==> config.mk <==
export PLATFORM = asap7
export DESIGN_NAME = mem_port_arbiter
export DESIGN_NICKNAME = d
export VERILOG_FILES = /design/src/rtl/mem_port_arbiter.sv
export SDC_FILE = /design/constraint.sdc
export NUM_CORES = 1
export LEC_CHECK = 0
export BUFFER_PORTS_ARGS = -buffer_cell BUFx4_ASAP7_75t_R
export CORE_ASPECT_RATIO = 1.4
export CORE_MARGIN = 1.5
export CORE_UTILIZATION = 55
export CORNER = WC
export CTS_CLUSTER_SIZE = 12
export DETAILED_ROUTE_END_ITERATION = 7
export GPL_TIMING_DRIVEN = 0
export PLACE_DENSITY = 0.88
export RECOVER_POWER = 50
export SYNTH_ARGS = -nofsm -noshare
export SYNTH_HDL_FRONTEND = slang
export SYNTH_SLANG_ARGS = --single-unit
==> constraint.sdc <==
# times in ps, capacitances in fF
create_clock -name clk -period 1640 [get_ports clk]
set_clock_uncertainty 5 [all_clocks]
set_input_delay 0 -clock clk [delete_from_list [all_inputs] [get_ports clk]]
set_output_delay 0 -clock clk [all_outputs]
set_load 5 [all_outputs]
==> src/rtl/mem_port_arbiter.sv <==
// Round-robin arbiter and access sequencer for the main-memory word port.
// Requester 0 is the datapath, requester 1 the loader/debug path; each access ends in a one-cycle ack.
module mem_port_arbiter #(
  parameter int ADDR_W      = 32,
  parameter int DATA_W      = 32,
  parameter int MEM_WORDS   = 512,
  parameter int WAIT_STATES = 0
) (
  input  logic              clk,
  input  logic              rst,
  input  logic              req0,
  input  logic              we0,
  input  logic [ADDR_W-1:0] addr0,
  input  logic [DATA_W-1:0] wdata0,
  output logic              ack0,
  input  logic              req1,
  input  logic              we1,
  input  logic [ADDR_W-1:0] addr1,
  input  logic [DATA_W-1:0] wdata1,
  output logic              ack1,
  output logic [DATA_W-1:0] rdata,
  output logic              err,
  output logic              mem_wen,
  output logic              mem_ren,
  output logic [ADDR_W-1:0] mem_addr,
  output logic [DATA_W-1:0] mem_wdata,
  input  logic [DATA_W-1:0] mem_rdata
);

  typedef enum logic [1:0] {IDLE, ACCESS, WAIT, DONE} state_t;

  // One extra bit so MEM_WORDS == 2**ADDR_W still compares correctly.
  localparam logic [ADDR_W:0] ADDR_LIMIT = (ADDR_W + 1)'(MEM_WORDS);
  localparam logic [3:0]      WAIT_LAST  = (WAIT_STATES > 0) ? 4'(WAIT_STATES - 1) : 4'd0;

  state_t            state, state_nxt;
  logic [3:0]        wait_cnt;
  logic              last_grant;
  logic              sel;
  logic              err_flag;
  logic              rd_ok;
  logic              enter_done;
  logic              grant_vld;
  logic              grant_sel;
  logic              g_we;
  logic              g_in_range;
  logic [ADDR_W-1:0] g_addr;
  logic [DATA_W-1:0] g_wdata;

  always_comb begin
    grant_vld  = req0 | req1;
    grant_sel  = (req0 & req1) ? ~last_grant : req1;
    g_we       = grant_sel ? we1 : we0;
    g_addr     = grant_sel ? addr1 : addr0;
    g_wdata    = grant_sel ? wdata1 : wdata0;
    g_in_range = ({1'b0, g_addr} < ADDR_LIMIT);

    state_nxt = state;
    case (state)
      IDLE:    if (grant_vld) state_nxt = ACCESS;
      ACCESS:  state_nxt = (WAIT_STATES > 0) ? WAIT : DONE;
      WAIT:    if (wait_cnt == WAIT_LAST) state_nxt = DONE;
      DONE:    state_nxt = IDLE;
      default: state_nxt = IDLE;
    endcase
    enter_done = (state_nxt == DONE) && (state != DONE);
  end

  always_ff @(posedge clk or posedge rst) begin
    if (rst) begin
      state      <= IDLE;
      wait_cnt   <= 4'd0;
      last_grant <= 1'b1;
      sel        <= 1'b0;
      err_flag   <= 1'b0;
      rd_ok      <= 1'b0;
      mem_wen    <= 1'b0;
      mem_ren    <= 1'b0;
      mem_addr   <= '0;
      mem_wdata  <= '0;
      rdata      <= '0;
      err        <= 1'b0;
      ack0       <= 1'b0;
      ack1       <= 1'b0;
    end else begin
      state <= state_nxt;
      case (state)
        IDLE: begin
          if (grant_vld) begin
            sel        <= grant_sel;
            last_grant <= grant_sel;
            mem_addr   <= g_addr;
            mem_wdata  <= g_wdata;
            mem_wen    <= g_in_range & g_we;
            mem_ren    <= g_in_range & ~g_we;
            err_flag   <= ~g_in_range;
            rd_ok      <= g_in_range & ~g_we;
          end
        end
        ACCESS: begin
          mem_wen  <= 1'b0;
          mem_ren  <= 1'b0;
          wait_cnt <= 4'd0;
        end
        WAIT: wait_cnt <= wait_cnt + 4'd1;
        DONE: begin
          ack0  <= 1'b0;
          ack1  <= 1'b0;
          err   <= 1'b0;
          rdata <= '0;
        end
        default: ;
      endcase
      // Memory drove mem_rdata on the falling edge inside ACCESS; it is stable here.
      if (enter_done) begin
        rdata <= rd_ok ? mem_rdata : '0;
        err   <= err_flag;
        ack0  <= ~sel;
        ack1  <= sel;
      end
    end
  end

endmodule

==> results.cfg, run 1 <==
[setup_path]
crit_arrival_ps = 551
cp_max_fo = 10
cp-start-kind = flip-flop
path_class = reg2reg
critPathLaunch = state[1]
rr_startpoint = state[1]
end_kind = flip-flop
cp.required_ps = 1711

[routing]
drt_iter0_markers = 171
drtAntennaViolNets = 0
wirelength_mm = 2.97
vias_per_cell = 6.45
num_vias = 8800
wl_m3_mm = 1.49
route.detailed.drc = 0
m2_length_um = 866
avgRoutedWirePerCell_um = 2.17
firstDrtPassIters = 4
route.m4.wl_um = 405

[logic_synthesis]
synth_seq_cells = 111
synthTopCellsByArea = DFFASRHQNx1 47%, AND2x2 13%, OA21x2 7.7%
ys_seq_area_frac = 0.473
async_reset_ff_frac = 1.00
synth_top_area_frac = 0.473
synth_cell_types = 33
synth_largest_area_cell = DFFASRHQNx1
synth_warnings = 1
synth_ff_type = DFFASRHQNx1
synthTopCellsByCount = 131 x AND2x2, 113 x INVx1, 111 x DFFASRHQNx1, 67 x OA21x2, 66 x OR3x1
synth_area_um2 = 89.0
yosysMostFrequentCell = AND2x2
synth_area_per_cell_um2 = 0.135
syn_inst = 658

[power_and_ir_drop]
share_comb_of_total_power = 0.611
switching_share = 0.404
power_density_nw_per_um2 = 2340
finalPower_mw = 0.329
p_seq_frac = 0.287
leakagePower_nw = 1730
intPower_mw = 0.195
switchingPower_mw = 0.133
peakVddDrop_v = 0.00176
clkPwrFrac = 0.102

[cts]
cts-root-buf = BUFx4
cts_made_buffers = 9
cts_hold_buf = 203
htreeDepth = 3
clkTransAtPathRegs_ps = 53
clock_latency_ps = 100
clockBufferDepth = 2
cts_num_sinks = 111
tritoncts = done
post_cts.repair.setup_buffers = 0
cts-resized-gates = 0

[die]
die-width_um = 13.7
die_h_um = 18.0
start_util = 0.560
io_pins = 267
rows = 55
core_region_area_um2 = 159
dieArea_um2 = 248

[sta]
hold_slack_ps = 9.55
setup_tns_ps = 0
tightestPinTransition_ps = 272
min_period_ps = 481
post-route-period-util = 0.293
slew_viol_final = 0
hold_violations = 0
rsz0062_at_grt = false
fmax_ghz = 2.08
slew_headroom = 0.151
finalSetupViolations = 0

[global_route]
grt_max_degree = 41
track_usage = 0.145
grt_first_pass_wirelength_mm = 4.59
grt_overflow = 0
grt_pass1_vias = 8589

[job]
maxCapViolCount = 0

[layout]
nets = 1416
drive_gt1_frac = 0.618
area_delta_synth_final_pct = 58.5
num_antenna_cells = 0

[placed_design]
gp_congestion = 0.569
numPortBuffers = 266
place_hpwl_mm = 1.92

[worst_hold_path]
hold_class = in2reg
hp-start = mem_rdata[20]

[status]
run_status = complete, no violations
[worst max-delay path, stage by stage, from the launching register on]
cell	delay, ps
DFFASRHQNx1	135
INVx1	44
AND5x2	62
AO21x1	66
BUFx2	65
AO32x1	47
BUFx2	31
[final cells by class]
cell class	instances	area (um^2)
buffer	74	6.97
clock buffer	9	0.919
clock inverter	7	0.991
fill	592	17.8
inverter	115	5.09
multi-input combinational	357	34.8
sequential	111	42.1
tap	110	3.21
tie	111	4.86
timing repair buffer	471	42.1
[path summary, 6_finish.rpt]
path | end | slack [ps] | cells after the start
max | rdata[16] | 1159 | 6
min | rdata[20] | 10 | 5
max reg2reg | rdata[16] | 1159 | 6
min reg2reg | err_flag | 83 | 1
max in group asynchronous | last_grant | 1249 | 7
min in group asynchronous | mem_wdata[12] | 60 | 6
[power by group through the flow]
stage               Sequential (mW)  Combinational, mW  Clock [mW]
CTS                          0.0943              0.199      0.0333
detailed placement           0.0961              0.185           0
finish                       0.0947              0.201      0.0335
floorplan                    0.0954              0.129           0
global placement             0.0963              0.184           0
global route                 0.0956              0.208      0.0351
[stage by stage]
| step | std cells | setup slack (ps) | util | instance area (um^2) |
|---|---|---|---|---|
| after global placement | 1144 | 736 | 0.782 | 124 |
| after CTS | 1365 | 1166 | 0.891 | 142 |
| after global routing | 1365 | 1145 | 0.888 | 141 |
| final | 1365 | 1159 | 0.888 | 141 |
| after detailed placement | 1146 | 1184 | 0.786 | 125 |
| after floorplan | 768 | 959 | - | 93.8 |
[per-layer routing]
metal  vias up  global-route usage  share of wire
M7           -                   0              0
M6           0                   0              0
M5           2              0.0569          0.068
M4         173              0.0558           0.14
M3         884               0.314           0.50
M2        4570               0.279           0.29
M1        3171                   -              -
[cell families after synthesis]
kind of cell    after synthesis  share of synthesized area
simple gates                226                      0.228
buf+inv                     189                      0.135
compound gates              129                      0.159
flops                       111                      0.473
xor+xnor                      2                    0.00361
other cells                   1                   0.000492
[registers in the layout, indices dropped and copies added (netlist names)]
| name | flops |
|---|---|
| ack0 | 1 |
| ack1 | 1 |
| err | 1 |
| err_flag | 1 |
| last_grant | 1 |
| mem_addr | 32 |
| mem_ren | 1 |
| mem_wdata | 32 |
| mem_wen | 1 |
| rd_ok | 1 |
| rdata | 32 |
| sel | 1 |
| state | 2 |
| wait_cnt | 4 |
[placed cells by master, fill, tap and decap left out, types with 2 or more instances in the layout]
cell type / count
AND2x2: 131
AND3x1: 4
AND4x1: 2
AO211x2: 2
AO21x1: 11
AO22x1: 4
AO32x1: 35
AOI211x1: 2
BUFx12f: 5
BUFx2: 259
BUFx3: 8
BUFx4: 275
BUFx6f: 7
DFFASRHQNx1: 111
INVx1: 113
INVx4: 3
INVx8: 2
NAND2x1: 2
NOR2x1: 5
NOR2x2: 2
OA211x2: 3
OA21x2: 67
OAI21x1: 2
OR2x2: 2
OR3x1: 66
OR4x1: 8
OR5x1: 2
TIEHIx1: 111
Power figures use the tool's default switching activity.
==> inputs of run 2 (changes only) <==
CORE_UTILIZATION = 46   (was 55)
PLACE_DENSITY = 0.79   (was 0.88)
clock period = 400 ps   (was 1640 ps; I/O delays follow)
==> run 2 against run 1 <==
Clock power grew to 4.2 times the previous value. Critical endpoint is now rd_ok. Worst setup slack worse by 1200 ps. Flip-flop and latch count did not move. Final area up 1.9%. Critical path type unchanged. Sequential power grew to 4.0 times the previous value. Largest cell class unchanged. Worst hold slack got worse by 6.5 ps. Die area increased by 16%. Power grew to 4.0 times the previous value. Via count down 5.0%.
==> results.cfg, run 2 (synthesis gave the netlist of run 1 again) <==
[cts]
cts_made_buffers = 9
cts_num_sinks = 111
tritoncts = done
clockBufferDepth = 2
cts-root-buf = BUFx4
clock_latency_ps = 102
clkTransAtPathRegs_ps = 54
htreeDepth = 3

[layout]
layout_common_cells = 275 x BUFx4, 265 x BUFx2, 131 x AND2x2, 112 x INVx1
nets = 1431
num_antenna_cells = 0
layout_commonest_cell = BUFx4
area_delta_synth_final_pct = 61.6
fin_cells = 1390
nFillCells = 867
top_regs = mem_addr (32), mem_wdata (32), rdata (32)
post-route-util = 0.757
drive_gt1_frac = 0.624

[die]
die-width_um = 14.8
core_region_area_um2 = 190
dieArea_um2 = 287
die_h_um = 19.5
start_util = 0.469
rows = 60
io_pins = 267

[worst_hold_path]
hold_depth = 5
hp-start = addr1[11]
hold_end = rd_ok
hold_class = in2reg

[setup_path]
crit_path_cell_trace = INVx2 -> AO21x2 -> BUFx6f -> BUFx6f -> AOI21x1 -> AND4x1 -> AO22x1
end_kind = flip-flop
cp_max_fo = 8
r2r_cells = 7
crit_path_frequent_cell = BUFx6f
path_class = reg2reg
reg2reg_slack_ps = 2
cp_slowest_stage_delay_ps = 114
crit_arrival_ps = 469
r2r_end = rd_ok
cp.required_ps = 471
rr_startpoint = last_grant
cp_slowest_cell = DFFASRHQNx1
cp-start-kind = flip-flop

[routing]
avgRoutedWirePerCell_um = 1.96
firstDrtPassIters = 4
route.detailed.drc = 0
vias_per_cell = 6.01
drt_iter0_markers = 181
route.m4.wl_um = 330
num_vias = 8360
wirelength_mm = 2.72
drtAntennaViolNets = 0
wl_m3_mm = 1.36
m2_length_um = 838

[job]
maxCapViolCount = 0

[power_and_ir_drop]
leakagePower_nw = 1750
power_density_nw_per_um2 = 9280
peakVddDrop_v = 0.00332

[sta]
finalSetupViolations = 0
rsz0062_at_grt = true
slew_headroom = 0.0358
hold_slack_ps = 3.04
post-route-period-util = 0.995
min_period_ps = 398
fmax_ghz = 2.51
hold_violations = 0
tightestPinTransition_ps = 309
slew_viol_final = 0

[placed_design]
dp.cells = 1156
gp_congestion = 0.565
numPortBuffers = 266
place_hpwl_mm = 1.98

[global_route]
grt_pass1_vias = 8199
grt_max_degree = 46
track_usage = 0.116
grt_overflow = 0
grt_first_pass_wirelength_mm = 4.24

[status]
run_status = complete, no violations
[run 2: layout make-up]
class                      count  area, um^2  area share
multi-input combinational    357        34.8       0.242
timing repair buffer         487        43.4       0.302
sequential                   111        42.1       0.293
clock inverter                 7        1.87      0.0130
tap                          120        3.50      0.0243
buffer                        73        7.23      0.0503
inverter                     115        5.07      0.0353
clock buffer                   9       0.919     0.00639
tie                          111        4.86      0.0338
[run 2: power by group]
group	leakage, nW	switching, mW	internal, mW	total (mW)
Sequential	258	0.0286	0.354	0.383
Combinational	1460	0.410	0.396	0.808
Clock	29.7	0.0980	0.0444	0.142
[run 2: critical path, delay by kind of cell (launching register included)]
| kind | cells | cell delay, ps |
|---|---|---|
| AOI/OAI and AO/OA | 3 | 107 |
| DFF | 1 | 114 |
| and+or+nand+nor | 1 | 51 |
| buffers and inverters | 3 | 91 |
[run 2: how the worst max path moves through the flow]
stage	startpoint	endpoint	depth (start not counted)
3_3_place_gp	rst	last_grant	2
6_report	last_grant	rd_ok	7
4_1_cts	state[1]	rdata[23]	6
3_5_place_dp	state[1]	rdata[23]	7
5_1_grt	last_grant	rd_ok	7
2_1_floorplan	state[1]	rdata[0]	7
[run 2: stage by stage]
stage,power (mW),instance area (um^2),setup WS (ps),setup TNS (ps)
floorplan,0.915,93.8,-2.13,-63.9
CTS,1.33,144,0.138,0
detailed placement,1.15,125,-39.2,-2388
global placement,1.15,124,-83.5,-2457
global route,1.38,144,-9.74,-57.1
finish,1.33,144,2.11,0
[run 2: metal layers]
layer,vias up,part of all wire,global-route usage
M1,3201,-,-
M2,4324,0.31,0.230
M3,664,0.50,0.242
M4,171,0.12,0.0384
M5,0,0.072,0.0551
M6,0,0,0
M7,-,0,0
[run 2: timing repair]
item / 4_1_cts / 5_1_grt
hold endpoints to repair: 212 / 0
hold buffers: 205 / 0
gates cloned: 0 / 0
setup endpoints to repair: 99 / 56
pin swaps: 4 / 3
setup buffers: 13 / 2
gates resized for setup: 8 / 8
==> inputs of run 3 (changes only) <==
CORE_UTILIZATION = 45   (was 46)
PLACE_DENSITY = 0.77   (was 0.79)
==> run 3 against run 2 <==
The flow now finishes with violations (setup timing). Sequential share of layout area rose by 0.21 points. Final area fell by 0.70%. Via count rose by 1.3%. Core utilization fell by 2.4 points. Maximum frequency fell by 0.59%. First-iteration DRC count fell by 36%. Critical path depth did not move. Clock power barely moved. Non-clock buffer count fell by 4. Final cell count fell by 0.14%. Worst hold slack improved by 4.8 ps.
==> results.cfg, run 3 (synthesis gave the netlist of run 1 again) <==
[status]
run_status = finished, violations left
violations = setup timing

[layout]
layout_common_cells = 275 x BUFx4, 255 x BUFx2, 131 x AND2x2, 112 x INVx1
final_area_um2 = 143
layout_commonest_cell = BUFx4
drive_gt1_frac = 0.622
regArea_um2 = 42.1
num_antenna_cells = 0
area_delta_synth_final_pct = 60.4
multiInputGateArea_um2 = 34.8
nFillCells = 940
top_regs = mem_addr (32), mem_wdata (32), rdata (32)
nets = 1427

[setup_path]
cp-start-kind = flip-flop
reg2reg_slack_ps = -0.2
critPathLaunch = state[1]
crit_path_frequent_cell = NOR2x2
cp.required_ps = 470
cp_max_fo = 10
crit_arrival_ps = 470
end_kind = flip-flop
cp_slowest_stage_delay_ps = 110
rr_startpoint = state[1]
cp_slowest_cell = DFFASRHQNx1
crit_path_cell_trace = INVx2 -> AND5x2 -> NOR2x2 -> NOR2x2 -> BUFx6f -> AO32x1 -> BUFx2
path_class = reg2reg

[sta]
slew_headroom = 0.0515
setup_tns_ps = -0.240
post-route-period-util = 1.00
finalSetupViolations = 1
worst_slack_ps = -0.240
slew_viol_final = 0
hold_violations = 0
hold_slack_ps = 7.79
rsz0062_at_grt = true
tightestPinTransition_ps = 304
min_period_ps = 400
fmax_ghz = 2.50

[global_route]
grt_overflow = 0
grt_pass1_vias = 8116
use_m3 = 0.228
use_m4 = 0.0370
grt.busiest_layer = M3
grt_max_degree = 45
grt_first_pass_wirelength_mm = 4.15
track_usage = 0.110
m2_usage = 0.226

[routing]
avgRoutedWirePerCell_um = 1.93
drtAntennaViolNets = 0
route.detailed.drc = 0
firstDrtPassIters = 3
wirelength_mm = 2.68
drt_iter0_markers = 115
vias_per_cell = 6.10
route.m4.wl_um = 275
m2_length_um = 909
num_vias = 8467
wl_m3_mm = 1.31

[placed_design]
dp_slack_ps = -43.8
placed_cell_area_um2 = 125
numPortBuffers = 266
place_hpwl_mm = 1.95
gp_congestion = 0.558

[cts]
clockBufferDepth = 2
cts_num_sinks = 111
cts-root-buf = BUFx4
clkTransAtPathRegs_ps = 51
htreeDepth = 3
cts_made_buffers = 9
tritoncts = done
clock_latency_ps = 102

[die]
io_pins = 267
start_util = 0.457
die-width_um = 14.9
core_region_area_um2 = 195
die_h_um = 19.6
rows = 61
dieArea_um2 = 292

[power_and_ir_drop]
peakVddDrop_v = 0.00354
leakagePower_nw = 1750
finalPower_mw = 1.32
power_density_nw_per_um2 = 9270

[job]
maxCapViolCount = 0

[worst_hold_path]
hp-start = we0
hold_class = in2reg
-- run 3: layout make-up --
cell class,count,share of cell area
clock inverters,6,0.00582
repair buffers,482,0.301
clock buffers,10,0.00787
tie cells,111,0.0340
multi-input cells,357,0.244
plain buffers,74,0.0523
flip-flops and latches,111,0.295
well taps,122,0.0249
inverters,115,0.0356
-- run 3: timing repair --
action | CTS | global route
pin swaps | 3 | 3
setup buffers | 8 | 1
resized for setup | 8 | 17
gates cloned | 0 | 1
endpoints found under the hold margin | 212 | 4
endpoints found under the setup margin | 96 | 63
hold buffers | 202 | 3
-- run 3: worst max-delay path, delay by kind of cell, from the launching register on --
family                 cells  cell delay (ps)
and+or+nand+nor            3              122
DFF                        1              110
AOI/OAI and AO/OA          1               39
buffers and inverters      3               93
-- run 3: power by group --
group | internal [mW] | switching (mW) | leakage, nW | total [mW]
Combinational | 0.394 | 0.406 | 1470 | 0.801
Clock | 0.0485 | 0.0913 | 29.8 | 0.140
Sequential | 0.354 | 0.0278 | 258 | 0.382
Total | 0.796 | 0.525 | 1750 | 1.32
-- run 3: metal layers --
| layer | vias to the layer above | share of wire |
|---|---|---|
| M7 | - | 0 |
| M6 | 0 | 0 |
| M5 | 2 | 0.069 |
| M4 | 173 | 0.10 |
| M3 | 648 | 0.49 |
| M2 | 4451 | 0.34 |
| M1 | 3193 | - |
-- run 3: stage by stage --
stage               cells  utilization
global route         1388        0.733
CTS                  1384        0.733
floorplan             768            -
global placement     1156        0.639
finish               1388        0.733
detailed placement   1158        0.643
-- run 3: final timing paths --
check / endpoint / depth (start not counted)
worst min register to register: err_flag / 1
worst min-delay path: mem_ren / 6
worst max register to register: rdata[8] / 7
worst max-delay path: rdata[8] / 7
max in group asynchronous: last_grant / 6
min in group asynchronous: mem_wdata[15] / 6
